[config.mk]
export PLATFORM = asap7
export DESIGN_NAME = voice_allocator
export DESIGN_NICKNAME = d
export VERILOG_FILES = /design/src/rtl/voice_allocator_pkg.sv /design/src/rtl/voice_allocator_voice_slot.sv /design/src/rtl/voice_allocator.sv
export SDC_FILE = /design/constraint.sdc
export NUM_CORES = 1
export LEC_CHECK = 0
export CAP_MARGIN = 25
export CORE_ASPECT_RATIO = 1.25
export CORE_MARGIN = 1
export CORE_UTILIZATION = 54
export CORNER = BC
export DETAILED_ROUTE_END_ITERATION = 12
export DONT_BUFFER_PORTS = 1
export GPL_ROUTABILITY_DRIVEN = 0
export GPL_TIMING_DRIVEN = 0
export PLACE_DENSITY = 0.72
export SLEW_MARGIN = 20
export SYNTH_ARGS = -nofsm -noshare
export SYNTH_HDL_FRONTEND = slang
export SYNTH_SLANG_ARGS = --single-unit
export TNS_END_PERCENT = 50
[constraint.sdc]
# times in ps, capacitances in fF
create_clock -name clk -period 330 [get_ports clk]
set_input_delay 16.5 -clock clk [delete_from_list [all_inputs] [get_ports clk]]
set_output_delay 16.5 -clock clk [all_outputs]
set_load 1 [all_outputs]
[src/rtl/voice_allocator_pkg.sv]
// Shared types for the voice allocator: packet layout, per-voice field widths and FSM states.
// The allocator drives these packets straight into the tone generators.
package voice_allocator_pkg;

   localparam int PACKET_SIZE = 24;
   localparam int TUNE_W      = 16;
   localparam int VOL_W       = 8;
   localparam int KEY_W       = 7;
   localparam int AGE_W       = 8;

   localparam logic [AGE_W-1:0] AGE_MAX = '1;

   typedef logic [PACKET_SIZE-1:0] packetType;

   typedef enum logic [1:0] {
      IDLE   = 2'd0,
      SCAN   = 2'd1,
      COMMIT = 2'd2
   } state_t;

   function automatic packetType make_packet(input logic [TUNE_W-1:0] tune,
                                             input logic [VOL_W-1:0]  vol);
      return {tune, vol};
   endfunction

endpackage

[src/rtl/voice_allocator_voice_slot.sv]
// One tone-generator track: packet, key, active flag and saturating age.
// Load wins over release, which wins over ageing.
module voice_slot
   import voice_allocator_pkg::*;
(
   input  logic             clk,
   input  logic             reset,
   input  logic             load,
   input  logic             age_up,
   input  logic             release_note,
   input  packetType        load_packet,
   input  logic [KEY_W-1:0] load_key,
   output packetType        packet,
   output logic [KEY_W-1:0] key,
   output logic             active,
   output logic [AGE_W-1:0] age
);

   always_ff @(posedge clk) begin
      if (!reset) begin
         packet <= '0;
         key    <= '0;
         active <= 1'b0;
         age    <= '0;
      end else if (load) begin
         packet <= load_packet;
         key    <= load_key;
         active <= 1'b1;
         age    <= '0;
      end else if (release_note) begin
         // Tune word and key stay so the track can be inspected after release.
         packet[VOL_W-1:0] <= '0;
         active            <= 1'b0;
      end else if (age_up && active && (age != AGE_MAX)) begin
         age <= age + 1'b1;
      end
   end

endmodule

[src/rtl/voice_allocator.sv]
// Note-event voice allocator: scans the voices one per cycle, then retriggers, allocates,
// steals the oldest voice or releases, updating all tracks in a single commit edge.
//
// state  | meaning
// IDLE   | evReady high, waiting for a note event
// SCAN   | examine voice scan_idx: key match, first free, oldest active
// COMMIT | apply the decision to the voice slots; stealPulse follows
module voice_allocator #(
   parameter int NUM_VOICES  = 4,
   parameter int PACKET_SIZE = 24
) (
   input  logic                              clk,
   input  logic                              reset,
   input  logic                              evValid,
   output logic                              evReady,
   input  logic                              evNoteOn,
   input  logic [6:0]                        evKey,
   input  logic [15:0]                       evTuneWord,
   input  logic [7:0]                        evVolume,
   output logic [NUM_VOICES*PACKET_SIZE-1:0] notePackets,
   output logic [NUM_VOICES-1:0]             voiceActive,
   output logic                              stealPulse
);
   import voice_allocator_pkg::*;

   localparam int IDX_W = (NUM_VOICES > 1) ? $clog2(NUM_VOICES) : 1;
   localparam logic [IDX_W-1:0] LAST_IDX = IDX_W'(NUM_VOICES - 1);

   state_t              state;
   logic [IDX_W-1:0]    scan_idx;

   logic                ev_on;
   logic [KEY_W-1:0]    ev_key;
   logic [TUNE_W-1:0]   ev_tune;
   logic [VOL_W-1:0]    ev_vol;

   logic                match_hit;
   logic [IDX_W-1:0]    match_idx;
   logic                free_hit;
   logic [IDX_W-1:0]    free_idx;
   logic                old_hit;
   logic [IDX_W-1:0]    old_idx;
   logic [AGE_W-1:0]    old_age;

   packetType           slot_packet [NUM_VOICES];
   logic [KEY_W-1:0]    slot_key    [NUM_VOICES];
   logic [AGE_W-1:0]    slot_age    [NUM_VOICES];
   logic [NUM_VOICES-1:0] slot_active;

   logic [NUM_VOICES-1:0] slot_load;
   logic [NUM_VOICES-1:0] slot_age_up;
   logic [NUM_VOICES-1:0] slot_rel;

   logic                cur_active;
   logic [KEY_W-1:0]    cur_key;
   logic [AGE_W-1:0]    cur_age;
   logic [IDX_W-1:0]    target;
   logic                do_steal;

   // Ready is held low through reset so nothing can be accepted on the reset edge.
   assign evReady = reset && (state == IDLE);

   assign cur_active = slot_active[scan_idx];
   assign cur_key    = slot_key[scan_idx];
   assign cur_age    = slot_age[scan_idx];

   assign do_steal = ev_on && !match_hit && !free_hit;

   always_comb begin
      target = old_idx;
      if (free_hit)  target = free_idx;
      if (match_hit) target = match_idx;
   end

   always_ff @(posedge clk) begin
      if (!reset) begin
         state      <= IDLE;
         scan_idx   <= '0;
         ev_on      <= 1'b0;
         ev_key     <= '0;
         ev_tune    <= '0;
         ev_vol     <= '0;
         match_hit  <= 1'b0;
         match_idx  <= '0;
         free_hit   <= 1'b0;
         free_idx   <= '0;
         old_hit    <= 1'b0;
         old_idx    <= '0;
         old_age    <= '0;
         stealPulse <= 1'b0;
      end else begin
         stealPulse <= 1'b0;
         case (state)
            IDLE: begin
               if (evValid) begin
                  // A zero-volume note-on is folded into a note-off here.
                  ev_on     <= evNoteOn && (evVolume != '0);
                  ev_key    <= evKey;
                  ev_tune   <= evTuneWord;
                  ev_vol    <= evVolume;
                  match_hit <= 1'b0;
                  free_hit  <= 1'b0;
                  old_hit   <= 1'b0;
                  match_idx <= '0;
                  free_idx  <= '0;
                  old_idx   <= '0;
                  old_age   <= '0;
                  scan_idx  <= '0;
                  state     <= SCAN;
               end
            end
            SCAN: begin
               if (cur_active && (cur_key == ev_key) && !match_hit) begin
                  match_hit <= 1'b1;
                  match_idx <= scan_idx;
               end
               if (!cur_active && !free_hit) begin
                  free_hit <= 1'b1;
                  free_idx <= scan_idx;
               end
               // Strictly greater keeps the lowest index on equal ages.
               if (cur_active && (!old_hit || (cur_age > old_age))) begin
                  old_hit <= 1'b1;
                  old_idx <= scan_idx;
                  old_age <= cur_age;
               end
               if (scan_idx == LAST_IDX) begin
                  state <= COMMIT;
               end else begin
                  scan_idx <= scan_idx + 1'b1;
               end
            end
            COMMIT: begin
               stealPulse <= do_steal;
               state      <= IDLE;
            end
            default: state <= IDLE;
         endcase
      end
   end

   always_comb begin
      slot_load   = '0;
      slot_age_up = '0;
      slot_rel    = '0;
      for (int i = 0; i < NUM_VOICES; i++) begin
         if ((state == COMMIT) && ev_on) begin
            if (target == IDX_W'(i)) slot_load[i]   = 1'b1;
            else                     slot_age_up[i] = 1'b1;
         end
         if ((state == COMMIT) && !ev_on && match_hit && (match_idx == IDX_W'(i))) begin
            slot_rel[i] = 1'b1;
         end
      end
   end

   for (genvar g = 0; g < NUM_VOICES; g++) begin : g_voice
      voice_slot u_slot (
         .clk          (clk),
         .reset        (reset),
         .load         (slot_load[g]),
         .age_up       (slot_age_up[g]),
         .release_note (slot_rel[g]),
         .load_packet  (make_packet(ev_tune, ev_vol)),
         .load_key     (ev_key),
         .packet       (slot_packet[g]),
         .key          (slot_key[g]),
         .active       (slot_active[g]),
         .age          (slot_age[g])
      );
      assign notePackets[PACKET_SIZE*g +: PACKET_SIZE] = slot_packet[g];
   end

   assign voiceActive = slot_active;

endmodule

[asap7_excerpts/config.mk]
# Some lines of asap7/config.mk
# The design's config.mk overrides what is set with ?=.
export DONT_USE_CELLS          = *x1p*_ASAP7* *xp*_ASAP7*
export DONT_USE_CELLS          += SDF* ICG*
export IO_PLACER_H             ?= M4
export IO_PLACER_V             ?= M5
export PLACE_DENSITY ?= 0.60
export MIN_ROUTING_LAYER       ?= M2
export MIN_CLK_ROUTING_LAYER   ?= M4
export MAX_ROUTING_LAYER       ?= M7
[asap7_excerpts/tech.lef]
# Some lines of asap7/lef/asap7_tech_1x_201209.lef
LAYER M1
  TYPE ROUTING ;
  DIRECTION VERTICAL ;
  PITCH 0.036 ;
  WIDTH 0.018 ;
END M1
LAYER M2
  TYPE ROUTING ;
  DIRECTION HORIZONTAL ;
  WIDTH 0.018 ;
  PITCH 0.045 0.036 ;
END M2
LAYER M3
  TYPE ROUTING ;
  DIRECTION VERTICAL ;
  PITCH 0.036 ;
  WIDTH 0.018 ;
END M3
LAYER M4
  TYPE ROUTING ;
  DIRECTION HORIZONTAL ;
  PITCH 0.048 ;
  WIDTH 0.024 ;
END M4
LAYER M5
  TYPE ROUTING ;
  DIRECTION VERTICAL ;
  PITCH 0.048 ;
  WIDTH 0.024 ;
END M5
LAYER M6
  TYPE ROUTING ;
  DIRECTION HORIZONTAL ;
  PITCH 0.064 ;
  WIDTH 0.032 ;
END M6
LAYER M7
  TYPE ROUTING ;
  DIRECTION VERTICAL ;
  PITCH 0.064 ;
  WIDTH 0.032 ;
  TYPE ROUTING ;
  DIRECTION VERTICAL ;
END M7
# Some lines of asap7/lef/asap7sc7p5t_28_R_1x_220121a.lef
SITE asap7sc7p5t
  CLASS CORE ;
  SIZE 0.054 BY 0.270 ;
END asap7sc7p5t
[asap7_excerpts/setRC.tcl]
# Some lines of asap7/setRC.tcl
# kohm/um and fF/um, for estimates until the routed wires are extracted.
set_layer_rc -layer M2 -resistance 4.62311E-02 -capacitance 1.84542E-01
set_layer_rc -layer M3 -resistance 3.63251E-02 -capacitance 1.53955E-01
set_layer_rc -layer M4 -resistance 2.03083E-02 -capacitance 1.89434E-01
set_layer_rc -layer M5 -resistance 1.93005E-02 -capacitance 1.71593E-01
set_layer_rc -layer M6 -resistance 1.18619E-02 -capacitance 1.76146E-01
set_layer_rc -layer M7 -resistance 1.25311E-02 -capacitance 1.47030E-01
set_wire_rc -signal -resistance 3.23151E-02 -capacitance 1.73323E-01
set_wire_rc -clock -resistance 5.13971E-02 -capacitance 1.44549E-01
[asap7_excerpts/cells.lib]
/* An excerpt, not the whole library; the values are those that the flow read. Cells: for some kinds
   of gate, the type with the most instances after synthesis of run 1. It also covers part of the
   worst setup path after synthesis of run 1. Delay tables are given for some arcs of that path, cut
   to the rows and columns near its slews and loads. Of an arc's conditions, only those that set its
   delay on the path are kept. All files have the units and conditions of the first. Everything else
   is left out. */
/* asap7/lib/NLDM/asap7sc7p5t_AO_RVT_FF_nldm_211120.lib.gz */
library (asap7sc7p5t_AO_RVT_FF_nldm_211120) {
  delay_model : table_lookup;
  capacitive_load_unit (1,ff);
  leakage_power_unit : "1pW";
  time_unit : "1ps";
  voltage_unit : "1V";
  nom_temperature : 0;
  nom_voltage : 0.77;
  operating_conditions (PVT_0P77V_0C) {
    process : 1;
    temperature : 0;
    voltage : 0.77;
  }
  lu_table_template (delay_template_7x7_x1) {
    variable_1 : input_net_transition;
    variable_2 : total_output_net_capacitance;
  }
  cell (AO21x2_ASAP7_75t_R) {
    area : 0.10206;
    pin (Y) {
      direction : output;
      function : "(A1 * A2) + (B)";
      timing () {
        related_pin : "B";
        timing_sense : positive_unate;
        timing_type : combinational;
        when : "(!A1 * A2)";
        cell_fall (delay_template_7x7_x1) {
          index_1 ("5, 10");
          index_2 ("2.88, 5.76");
          values ( \
            "20.662, 24.7912", \
            "21.7976, 25.9234" \
          );
        }
      }
    }
    pin (A1) {
      direction : input;
      capacitance : 0.619635;
      rise_capacitance : 0.619635;
      fall_capacitance : 0.612907;
    }
    pin (A2) {
      direction : input;
      capacitance : 0.635558;
      rise_capacitance : 0.635482;
      fall_capacitance : 0.635558;
    }
    pin (B) {
      direction : input;
      capacitance : 0.635811;
      rise_capacitance : 0.628616;
      fall_capacitance : 0.635811;
    }
  }
}
/* asap7/lib/NLDM/asap7sc7p5t_INVBUF_RVT_FF_nldm_220122.lib.gz */
library (asap7sc7p5t_INVBUF_RVT_FF_nldm_211120) {
  lu_table_template (delay_template_7x7_x1) {
    variable_1 : input_net_transition;
    variable_2 : total_output_net_capacitance;
  }
  cell (BUFx2_ASAP7_75t_R) {
    area : 0.0729;
    leakage_power () {
      value : 86.9786;
    }
    pin (Y) {
      direction : output;
      function : "A";
    }
    pin (A) {
      direction : input;
      capacitance : 0.577042;
      rise_capacitance : 0.577042;
      fall_capacitance : 0.576706;
    }
  }
  cell (BUFx6f_ASAP7_75t_R) {
    area : 0.1458;
    pin (Y) {
      direction : output;
      function : "A";
      timing () {
        related_pin : "A";
        timing_sense : positive_unate;
        timing_type : combinational;
        cell_rise (delay_template_7x7_x1) {
          index_1 ("10, 20");
          index_2 ("5.76, 11.52, 23.04");
          values ( \
            "14.4453, 17.3573, 22.7503", \
            "17.0001, 19.9247, 25.3504" \
          );
        }
      }
    }
    pin (A) {
      direction : input;
      capacitance : 1.33316;
      rise_capacitance : 1.33316;
      fall_capacitance : 1.32962;
    }
  }
  cell (INVx1_ASAP7_75t_R) {
    area : 0.04374;
    leakage_power () {
      value : 32.6162;
    }
    pin (Y) {
      direction : output;
      function : "!A";
    }
    pin (A) {
      direction : input;
      capacitance : 0.683716;
      rise_capacitance : 0.683678;
      fall_capacitance : 0.683716;
    }
  }
}
/* asap7/lib/NLDM/asap7sc7p5t_OA_RVT_FF_nldm_211120.lib.gz */
library (asap7sc7p5t_OA_RVT_FF_nldm_211120) {
  lu_table_template (delay_template_7x7_x1) {
    variable_1 : input_net_transition;
    variable_2 : total_output_net_capacitance;
  }
  cell (OA211x2_ASAP7_75t_R) {
    area : 0.11664;
    leakage_power () {
      value : 109.87;
    }
    pin (Y) {
      direction : output;
      function : "(A1 * B * C) + (A2 * B * C)";
      timing () {
        related_pin : "A2";
        timing_sense : positive_unate;
        timing_type : combinational;
        cell_fall (delay_template_7x7_x1) {
          index_1 ("5, 10, 20");
          index_2 ("1.44, 2.88");
          values ( \
            "22.2619, 25.0591", \
            "23.5575, 26.3436", \
            "26.6167, 29.4031" \
          );
        }
      }
    }
    pin (A1) {
      direction : input;
      capacitance : 0.541166;
      rise_capacitance : 0.536639;
      fall_capacitance : 0.541166;
    }
    pin (A2) {
      direction : input;
      capacitance : 0.570419;
      rise_capacitance : 0.570067;
      fall_capacitance : 0.570419;
    }
    pin (B) {
      direction : input;
      capacitance : 0.437017;
      rise_capacitance : 0.437017;
      fall_capacitance : 0.430291;
    }
    pin (C) {
      direction : input;
      capacitance : 0.447261;
      rise_capacitance : 0.447261;
      fall_capacitance : 0.439142;
    }
  }
}
/* asap7/lib/NLDM/asap7sc7p5t_SIMPLE_RVT_FF_nldm_211120.lib.gz */
library (asap7sc7p5t_SIMPLE_RVT_FF_nldm_250407) {
  lu_table_template (delay_template_7x7) {
    variable_1 : input_net_transition;
    variable_2 : total_output_net_capacitance;
  }
  cell (AND4x1_ASAP7_75t_R) {
    area : 0.10206;
    pin (Y) {
      direction : output;
      function : "(A * B * C * D)";
      timing () {
        related_pin : "D";
        timing_sense : positive_unate;
        timing_type : combinational;
        cell_rise (delay_template_7x7) {
          index_1 ("5, 10");
          index_2 ("0.72, 1.44, 2.88");
          values ( \
            "21.5407, 24.4278, 29.2699", \
            "22.1376, 25.022, 29.858" \
          );
        }
      }
    }
    pin (A) {
      direction : input;
      capacitance : 0.65759;
      rise_capacitance : 0.656388;
      fall_capacitance : 0.65759;
    }
    pin (B) {
      direction : input;
      capacitance : 0.613859;
      rise_capacitance : 0.613859;
      fall_capacitance : 0.603316;
    }
    pin (C) {
      direction : input;
      capacitance : 0.612111;
      rise_capacitance : 0.612111;
      fall_capacitance : 0.600632;
    }
    pin (D) {
      direction : input;
      capacitance : 0.630056;
      rise_capacitance : 0.630056;
      fall_capacitance : 0.617848;
    }
  }
  cell (NAND2x1_ASAP7_75t_R) {
    area : 0.08748;
    cell_leakage_power : 73.0228;
    leakage_power () {
      value : 73.0228;
    }
    pin (Y) {
      direction : output;
      function : "(!A) + (!B)";
    }
    pin (A) {
      direction : input;
      capacitance : 1.07898;
      rise_capacitance : 1.07898;
      fall_capacitance : 1.04531;
    }
    pin (B) {
      direction : input;
      capacitance : 1.08055;
      rise_capacitance : 1.07894;
      fall_capacitance : 1.08055;
    }
  }
  cell (XOR2x2_ASAP7_75t_R) {
    area : 0.16038;
    pin (Y) {
      direction : output;
      function : "(A * !B) + (!A * B)";
      timing () {
        related_pin : "B";
        timing_sense : non_unate;
        timing_type : combinational;
        cell_rise (delay_template_7x7) {
          index_1 ("5, 10, 20");
          index_2 ("1.44, 2.88, 5.76");
          values ( \
            "23.7563, 26.3745, 30.8549", \
            "25.3921, 28.0178, 32.4869", \
            "28.3523, 30.9757, 35.4471" \
          );
        }
      }
    }
    pin (A) {
      direction : input;
      capacitance : 0.995826;
      rise_capacitance : 0.918719;
      fall_capacitance : 0.995826;
    }
    pin (B) {
      direction : input;
      capacitance : 1.08174;
      rise_capacitance : 1.08174;
      fall_capacitance : 1.0752;
    }
  }
}
/* asap7/lib/NLDM/asap7sc7p5t_SEQ_RVT_FF_nldm_220123.lib */
library (asap7sc7p5t_SEQ_RVT_FF_nldm_220123) {
  lu_table_template (delay_template_7x7) {
    variable_1 : input_net_transition;
    variable_2 : total_output_net_capacitance;
  }
  cell (DFFHQNx1_ASAP7_75t_R) {
    area : 0.2916;
    leakage_power () {
      value : 150.698;
    }
    pin (QN) {
      direction : output;
      function : "IQN";
      timing () {
        related_pin : "CLK";
        timing_sense : non_unate;
        timing_type : rising_edge;
        cell_fall (delay_template_7x7) {
          index_1 ("5, 10");
          index_2 ("1.44, 2.88, 5.76");
          values ( \
            "35.789, 41.5655, 50.4255", \
            "37.3171, 43.095, 51.954" \
          );
        }
      }
    }
    pin (CLK) {
      direction : input;
      capacitance : 0.52201;
      rise_capacitance : 0.517449;
      fall_capacitance : 0.52201;
    }
    pin (D) {
      direction : input;
      capacitance : 0.62135;
      rise_capacitance : 0.62135;
      fall_capacitance : 0.619256;
    }
    ff (IQN,IQNN) {
      clocked_on : "CLK";
      next_state : "!D";
    }
  }
}
Word level (Yosys, flattened, before mapping). Index checks and enable logic that the tools add are counted.

Register bits after elaboration: 214. Bits of input ports: 35. Output and inout port bits: 102. Word-level logic and storage cells: 189.

Add/sub/neg operators: 5. Order comparisons: 3. Equal/unequal tests: 20. Muxes and demuxes: 68. Bitwise operators: 6. Reduce and logical (&&, ||, !) cells: 53.

Operators with widths (count): two-way mux 8 bit (12); two-way mux 1 bit (33); adder 8 x 1 -> 8 bit (second input constant) (4); != test 8 bit (second input constant) (4); logical AND 1 bit (23); one-hot mux 2 bit (2 select lines) (5); two-way mux 2 bit (9); binary-select mux 8 bit (select 2 bit) (1); one-hot mux 8 bit (2 select lines) (1); binary-select mux 7 bit (select 2 bit) (1); two-way mux 7 bit (2); AND reduction 2 bit (7); == test 2 bit (second input constant) (6); != test 2 bit (second input constant) (6); AND reduction 3 bit (4); nonzero test 2 bit (5); greater-than comparator 8 bit (1); nonzero test 8 bit (1); OR reduction 2 bit (4); == test 7 bit (1); == test 2 x 1 -> 1 bit (second input constant) (3); zero test 2 bit (3); one-hot mux 1 bit (2 select lines) (3); zero test 1 bit (5); 7 further kinds (11).

Logic depth before layout (Yosys ltp). Gate-level depths: netlist of run 1.

Depth in word-level cells: 9. Mapped depth: 11. Depth with buffers taken out: 8.

Modules after synthesis. A second synthesis of run 1 with hierarchy kept.

Cells, all modules: 1229. Area total of the unflattened synthesis: 151.093 um^2.

Modules (own cells, without submodules): voice_slot (times used 4, cells each 198, area an instance 24.990 um^2, seq. area each 11.664 um^2); voice_allocator (times used 1, cells each 437, area an instance 51.132 um^2, seq. area each 15.746 um^2).

Least setup slack after synthesis of run 1. OpenSTA, ideal clock, no wires.

Path kind: register -> register. Start: register scan_idx[0]. End: register old_age[1]. Library setup time: 15.0 ps. Arrival time: 248.7 ps. Data required time: 315.0 ps. Slack: 66.3 ps. Cell stages (with the launch flop): 11. Buffers on the path: 3. Period minus slack after synthesis: 263.7 ps. Cell sequence: DFFHQNx1 -> BUFx12f -> BUFx12f -> OA211x2 -> AO21x2 -> XOR2x2 -> AND4x1 -> AO211x2 -> BUFx6f -> AND5x1 -> AO21x2.

Word-level cells in the longest chain between the ends: 9. Elaborated cells on any way between the ends: 13. Classes of those cells: order compare: 1; eq/ne: 1; mux: 7; bitwise: 1; reduce/logical: 3.

Ends and longest elaborated chain: from (decl) (line voice_allocator.sv:30) `logic [IDX_W-1:0] scan_idx;`; from (signal assigned) (line voice_allocator.sv:130) `scan_idx <= scan_idx + 1'b1;`; NOT 2 -> 3 bit (not written as such) (line voice_allocator.sv:65) `assign cur_age = slot_age[scan_idx];`; binary-select mux 8 bit (select 2 bit) (line voice_allocator.sv:65); two-way mux 8 bit (not written as such) (2 in series) (line voice_allocator.sv:65); greater-than comparator 8 bit (line voice_allocator.sv:122) `if (cur_active && (!old_hit || (cur_age > old_age))) begin`; logical OR 1 bit (line voice_allocator.sv:122); logical AND 1 bit (line voice_allocator.sv:122); != test 2 bit (no source line); AND reduction 3 bit (no source line); to (signal assigned) (line voice_allocator.sv:125) `old_age <= cur_age;`; to (decl) (line voice_allocator.sv:43) `logic [AGE_W-1:0] old_age;`.

Parallel ways exist; a longest one is shown, timed or not. The select of a mux whose other input is x is not followed. A chain may end at the register's enable or synchronous reset.

Worst setup path after layout of run 1.
Start: register scan_idx[0]. End: register old_age[2].

Same word-level chain as after synthesis.

The excerpt's cells in the synthesized netlist of run 1.
Cells by type: DFFHQNx1 (count 214, total area 62.402 um^2); INVx1 (count 162, total area 7.086 um^2); OA211x2 (count 148, total area 17.263 um^2); NAND2x1 (count 129, total area 11.285 um^2); BUFx2 (count 76, total area 5.540 um^2); AND4x1 (count 17, total area 1.735 um^2); XOR2x2 (count 9, total area 1.443 um^2); AO21x2 (count 8, total area 0.816 um^2); BUFx6f (count 2, total area 0.292 um^2); types not in the excerpt (28) (count 368, total area 37.602 um^2); total (count 1133, total area 145.465 um^2).

Slew, load and delay along the worst setup path after synthesis of run 1. OpenSTA, ideal clock, no wires.

Path kind: register -> register. Launch clock arrival: 0.0 ps.

Arcs: DFFHQNx1 (pins CLK to QN, edges rise to fall, input slew 0.0 ps, fanout 1, output load 2.60 fF, cell delay 38.9 ps); BUFx12f (pins A to Y, edges fall to fall, input slew 23.3 ps, fanout 10, output load 13.72 fF, cell delay 19.9 ps); BUFx12f (pins A to Y, edges fall to fall, input slew 10.9 ps, fanout 10, output load 8.21 fF, cell delay 14.9 ps); OA211x2 (pins A2 to Y, edges fall to fall, input slew 7.7 ps, fanout 1, output load 0.64 fF, cell delay 21.4 ps); AO21x2 (pins B to Y, edges fall to fall, input slew 9.2 ps, fanout 4, output load 3.75 fF, cell delay 22.9 ps); XOR2x2 (pins B to Y, edges fall to rise, input slew 13.8 ps, fanout 1, output load 0.63 fF, cell delay 25.0 ps); AND4x1 (pins D to Y, edges rise to rise, input slew 6.9 ps, fanout 1, output load 0.98 fF, cell delay 22.8 ps); AO211x2 (pins A1 to Y, edges rise to rise, input slew 12.1 ps, fanout 3, output load 2.37 fF, cell delay 24.3 ps); BUFx6f (pins A to Y, edges rise to rise, input slew 12.3 ps, fanout 10, output load 8.13 fF, cell delay 16.2 ps); AND5x1 (pins D to Y, edges rise to rise, input slew 11.6 ps, fanout 1, output load 0.63 fF, cell delay 29.7 ps); AO21x2 (pins B to Y, edges rise to rise, input slew 11.8 ps, fanout 1, output load 0.62 fF, cell delay 12.6 ps).

Arrival time: 248.7 ps. Data required time: 315.0 ps. Slack: 66.3 ps.

==> summary.txt, run 1 <==
Clocking
  • H-Tree Depth: 1
  • Clk buf depth: 3
  • Clk sinks: between 200 and 250
  • Clk Latency, worst-skew pair: between 70 and 80 ps
  • CTS clk-pin slew, worst paths: ~13 ps
  • CTS tree: built
  • Num CTS Buffers: 24
  • Clock root cell: BUFx4
  • Post-cts gate resize count: 0

Timing
  • Post-layout min period: 279 ps
  • Max Fclk: 3580 MHz
  • Max-slew headroom: between 80 and 90%
  • Worst Tran Pin Value: about 54 ps
  • Final setup fails: 0
  • Setup TNS: 0 ps
  • RSZ-0062 raised after global routing: false
  • Pins Over Slew Limit: 0
  • Clk_skew: approximately 6.5 ps
  • Hold Vio Cnt, Final: 0
  • Fraction of the cycle the final worst path needs: 84.7%

Job
  • Max cap viols: 0

Synth
  • Mapped Cells: between 1,000 and 1,500
  • Post-synthesis xor/xnor area fraction: between 4 and 5%
  • Main area contributors after synthesis: DFFHQNx1 (43%), OA211x2 (12%), NAND2x1 (7.8%), INVx1 (4.9%), BUFx2 (3.8%)
  • Post-synth top area share: a little over two fifths
  • Synth Register Bits: 214
  • Register area share after synthesis: a little over two fifths
  • Syn Std Cell Area: roughly 150 µm²
  • Net Count, Synth: between 1,000 and 1,500
  • Largest family of logic cells by synthesized area: simple AND/OR/NAND/NOR gates
  • Area leader, netlist: DFFHQNx1
  • Adder-cell share of the synthesized area: 0.180%
  • Synth warn: 1
  • Synth cell types: 37
  • Mean Syn Cell Area: 0.128 µm²
  • Simple-gate share of the synthesized area: between 20 and 25%
  • Compound-Gate Fraction of Synth Area: 20.2%

Route
  • Routed Antenna Nets: 0
  • Total Wirelength: between 3000 and 4000 µm
  • Vias: roughly 10,000
  • DR iter-0 viols: 251
  • Via density: 7.35
  • WL/cell: 2.32 µm
  • TritonRoute pass-1 iters: 6
  • DRC: 0

Floorplan
  • # IOs: 137
  • Die ar.: 339 µm²
  • Die Ht: 20.4 µm
  • Initial Utilization: 54.9%
  • # rows: 67
  • Core box area: 265 µm²
  • Die width: 16.7 µm

Layout
  • Commonest non-fill, non-tap cell in the layout: DFFHQNx1
  • Area of the multi-input gates: 68.9 µm²
  • Post-route cell area: about 160 µm²
  • Area Overhead vs Synth: 12.9%
  • Sequential cell area: 62.4 µm²
  • Final Net Count: 1,303
  • Final core occ: 62.0%
  • Most frequent cells in the layout: DFFHQNx1 (214), BUFx2 (192), INVx1 (162), OA211x2 (148), NAND2x1 (129)
  • FILL cells: approximately 1,300
  • Antenna Cells: 0
  • Layout cell share with drive strength beyond 1: 41.8%

Critical path
  • Critical Path Stages: 10
  • Register-to-register setup slack: about 51 ps
  • R2r endpoint: old_age[2]
  • CP bufs+invs: 3
  • Reg2reg start: scan_idx[0]
  • Delay-heaviest family, CP: compound AO/OA/AOI/OAI gates
  • R2R depth: 10
  • Kind of critical path: reg2reg
  • Worst Path Max Fanout: 10
  • Setup crit end kind: flop
  • CP arrival: 340 ps
  • Crit path largest cell delay: about 43 ps
  • Worst setup SP type: flop
  • Critical path cell sequence: BUFx12f -> BUFx12f -> OA211x2 -> AO21x2 -> XOR2x2 -> AND4x1 -> AO211x2 -> BUFx6f -> AND5x1 -> AO21x2
  • CP required: 391 ps
  • Critical-path top delay cell: DFFHQNx1

Status
  • Status: finished, final reports clean

Power and ir drop
  • Power per cell area: 12,700 mW/mm²
  • Worst vdd ir: approximately 0.0048 V
  • Pleak: 0.111 µW
  • Total power: ~2100 µW

Min path
  • Hold Path Origin: evVolume[3]
  • Worst hold endpoint: ev_vol[3]
  • Depth of the worst hold-timing path: 5
  • Hold Path Class: in2reg

Placement
  • PortBufs: 0
  • Post-DP Area: ~150 µm²
  • DP Wirelength: 2340 µm

Global routing
  • Total Routing Usage GR: 11.6%
  • First-pass GRT wire length: 5070 µm
  • Largest net degree at the start of global routing: 13
  • Gr ovfl total: 0
  • Vias in the first global route: 9,802
==> through the flow <==
stage / setup slack [ps] / hold slack, ps / std cells
floorplan: 66.3 / 27.6 / 1133
global placement: 52.3 / 27.8 / 1267
detailed placement: 53.1 / 27.9 / 1267
CTS: 53.5 / 1.60 / 1420
global route: 44.4 / 0.434 / 1420
finish: 50.5 / 4.65 / 1420
==> synth_stat cells (all sizes together) <==
cell type / instances
XOR2: 10
OA31: 1
DFFHQN: 214
AO32: 4
OR3: 35
OR5: 3
XNOR2: 26
AO22: 2
NAND3: 1
NOR2: 62
AND3: 49
AO211: 3
MAJ: 2
AOI211: 1
OR4: 10
AOI21: 7
AND5: 7
OAI21: 13
INV: 163
BUF: 85
OR2: 43
AND2: 15
OA21: 43
OA211: 148
NAND2: 130
AND4: 17
AO21: 39
==> tightest hold or removal path, cell delays in order <==
cell	delay, ps
BUFx2	11
BUFx2	13
BUFx2	13
OA211x2	21
BUFx2	13
==> registers in the layout, indices dropped and copies added, names as in the netlist <==
name,flops
ev_on,1
free_hit,1
g_voice.u_slot.key,28
ev_vol,8
old_age,8
old_hit,1
g_voice.u_slot.packet,96
ev_key,7
ev_tune,16
g_voice.u_slot.active,4
g_voice.u_slot.age,32
stealPulse,1
match_hit,1
match_idx,2
state,2
free_idx,2
scan_idx,2
old_idx,2
==> area by class of cell <==
class	instances	share of cell area, %
plain buffers	85	4.26
clock buffers	44	4.19
inverters	163	4.36
multi-input cells	671	42.0
flip-flops and latches	214	38.0
well taps	134	2.38
repair buffers	109	4.84
==> power by group <==
part           internal (µW)  leakage (µW)  switching [µW]
logic                   98.5        0.0703             102
registers                998        0.0352            11.6
clock network            527       0.00591             351
==> kinds of logic after synthesis <==
group,Yosys count
flops,214
simple gates,372
fa+ha+maj,2
buf+inv,248
compound gates,261
xor+xnor,36
==> per-layer routing <==
metal  vias up  global-route usage (%)  routed length [µm]
M1        4028                       -                   -
M2        5714                    24.6                1170
M3         580                    25.6                1710
M4         118                    3.11                 316
M5           0                    2.43                 101
M6           0                       0                   0
M7           -                       0                   0
==> timing repair <==
item / CTS / global route
setup buffers: 0 / 0
hold buffers: 109 / 0
setup endpoints to repair: 0 / 0
hold endpoints to repair: 125 / 0
==> how the worst max path moves through the flow <==
stage	start	end
floorplan	scan_idx[0]	old_age[1]
global placement	scan_idx[0]	old_age[2]
detailed placement	scan_idx[0]	old_age[1]
CTS	scan_idx[0]	old_age[1]
global route	scan_idx[0]	old_age[1]
finish	scan_idx[0]	old_age[2]
(Power assumes the default switching activity.)
==> run 2, diff against run 1 <==
Settings changed: PLACE_DENSITY 0.72 to 0.74.
Clock period 330 ps to 230 ps, I/O delays scaled along.
==> run 2 against run 1 <==
Effect of this change:
- the run now ends with setup timing unresolved
- sequential share of layout area decreased by 1.3 points
- critical path depth increased by 1
- largest power group unchanged
- clock-buffer cell count fell by 6
- sequential power increased by 44%
- sequential cell count unchanged
- global-route usage increased by 0.23 points
- wire length is 2.6% higher
- cell count rose by 3.8%
- total power is 38% higher
- largest cell class unchanged
==> summary.txt, run 2 (synthesized netlist as in run 1, its figures left out) <==
Layout
  • Largest reg by FF count: g_voice.u_slot.packet
  • Area Overhead vs Synth: 16.9%
  • Fin cells: 1,474 (+3.8%)
  • Most frequent cells in the layout: DFFHQNx1 (213), BUFx2 (203), INVx1 (161), OA211x2 (148), NAND2x1 (129)
  • Antenna Cells: 0 (unchanged)
  • FILL cells: 1,325 (-1.3%)
  • Final core occ: 64.3% (+2.2 points)
  • Commonest non-fill, non-tap cell in the layout: DFFHQNx1
  • Final Net Count: 1,362 (+4.5%)
  • Layout cell share with drive strength beyond 1: 45.2% (+3.5 points)
  • Max reg flops: 96 (unchanged)
  • Largest regs: g_voice.u_slot.packet (96), g_voice.u_slot.age (32), g_voice.u_slot.key (28)

Power and ir drop
  • Worst vdd ir: 0.00534 V (+12%)
  • Power per cell area: 16,900 mW/mm² (+33%)
  • Pleak: 0.119 µW (+7.1%)
  • Total power: 2880 µW (+38%)

Placement
  • Post-Place Cells: 1,267 (unchanged)
  • PortBufs: 0 (unchanged)
  • DP Wirelength: 2340 µm (+0.10%)
  • Pre-CTS setup slack: -43.6 ps (-96.7 ps)

Critical path
  • Register-to-register setup slack: -37 ps (-87 ps)
  • Crit. Startpoint: scan_idx[0]
  • R2r endpoint: old_age[3]
  • Worst Path Max Fanout: 10 (unchanged)
  • Reg2reg start: scan_idx[0]
  • R2R depth: 11 (+1)
  • CP required: 294 ps (-97 ps)
  • CP arrival: 331 ps (-9 ps)
  • Crit path capture: old_age[3]
  • Setup crit end kind: flop
  • Worst setup SP type: flop
  • Kind of critical path: reg2reg

Status
  • Violated checks: setup timing
  • Status: complete, but fails checks

Job
  • Max cap viols: 0 (unchanged)

Clocking
  • Clk buf depth: 3 (unchanged)
  • H-Tree Depth: 1 (unchanged)
  • Num CTS Buffers: 25 (+4.2%)
  • Clk sinks: 214 (unchanged)
  • Clk Latency, worst-skew pair: 73 ps (about the same)
  • CTS clk-pin slew, worst paths: 13 ps (about the same)
  • Clock root cell: BUFx4
  • CTS tree: built

Route
  • WL/cell: 2.29 µm (-1.1%)
  • Via density: 7.28 (-0.94%)
  • Vias: 10,700 (+2.8%)
  • DR iter-0 viols: 281 (+12%)
  • Routed Antenna Nets: 0 (unchanged)
  • TritonRoute pass-1 iters: 4 (-2)
  • DRC: 0 (unchanged)
  • Total Wirelength: 3380 µm (+2.6%)

Min path
  • Hold Path Class: in2reg

Global routing
  • Vias in the first global route: 10,100 (+3.0%)
  • Total Routing Usage GR: 11.8% (+0.23 points)
  • First-pass GRT wire length: 5200 µm (+2.7%)
  • Largest net degree at the start of global routing: 13 (unchanged)
  • Gr ovfl total: 0 (unchanged)

Timing
  • Worst Tran Pin Value: 54.0 ps (+0.0783 ps)
  • Max Fclk: 3750 MHz (+4.7%)
  • Pins Over Slew Limit: 0 (unchanged)
  • Fraction of the cycle the final worst path needs: 116% (+31 points)
  • Crit path setup slack, layout: -36.8 ps (-87.4 ps)
  • Final setup fails: 15 (+15)
  • RSZ-0062 raised after global routing: true
  • Max-slew headroom: 83.1% (about the same)
  • Clk_skew: 6.14 ps (-0.327 ps)
  • Post-layout min period: 267 ps (-12.6 ps)
  • Hold Vio Cnt, Final: 0 (unchanged)
  • Setup TNS: -432 ps (-432 ps)

Floorplan
  • # IOs: 137 (unchanged)
  • Die width: 16.7 µm (unchanged)
  • Core box area: 265 µm² (unchanged)
  • Die ar.: 339 µm² (unchanged)
  • Initial Utilization: 54.9% (unchanged)
  • # rows: 67 (unchanged)
  • Die Ht: 20.4 µm (unchanged)
==> run 2: layout make-up <==
cell class | instances | area (µm²) | area share [%]
Clock inverter | 2 | 0.190 | 0.111
Clock buffer | 38 | 5.60 | 3.29
Timing Repair Buffer | 166 | 12.6 | 7.38
Sequential cell | 214 | 62.4 | 36.7
Multi-Input combinational cell | 672 | 70.1 | 41.2
Tap cell | 134 | 3.91 | 2.30
Inverter | 163 | 7.17 | 4.22
Buffer | 85 | 8.15 | 4.79
==> run 2: stage by stage <==
step                      instance area, µm²  hold WS, ps
after floorplan                          146         22.6
after global placement                   150         22.8
after detailed placement                 150         22.8
after CTS                                169        0.270
after global routing                     170        0.366
final                                    170         4.41
==> run 2: critical path: stages (launching register included) <==
cell and delay, ps:
DFFHQNx1 39, BUFx12 23, BUFx12f 16, NAND2x1 6, OA211x2 29, AO21x1 23
XNOR2x1 17, OR4x1 25, OA31x2 22, BUFx6f 17, AND5x2 22, AO21x2 17
==> run 2: routing by layer <==
metal / share of wire [%] / global-route usage [%] / wire [µm] / vias up
M7: 0 / 0 / 0 / -
M6: 0 / 0 / 0 / 0
M5: 3.0 / 2.43 / 102 / 2
M4: 9.4 / 3.01 / 318 / 118
M3: 52 / 26.2 / 1750 / 628
M2: 36 / 25.2 / 1210 / 5849
M1: - / - / - / 4138
==> run 2: repair_timing <==
action	in CTS	in global routing
setup buffers	17	4
hold endpoints to repair	146	0
gates resized for setup	29	26
hold buffers	141	0
gates cloned	3	2
pin swaps	13	10
endpoints found under the setup margin	102	126
==> run 2: how the worst min path moves through the flow <==
stage / startpoint / endpoint / depth (start not counted)
detailed placement: evVolume[4] / ev_vol[4] / 1
CTS: evValid / free_idx[0] / 5
global placement: evVolume[2] / ev_vol[2] / 1
finish: evValid / free_idx[0] / 5
floorplan: evVolume[0] / ev_vol[0] / 1
global route: evValid / free_idx[0] / 5
==> run 2: report_power, final <==
part,leakage (µW),internal (µW),switching [µW]
combinational,0.0793,164,156
sequential,0.0352,1430,16.4
clock,0.00483,608,503
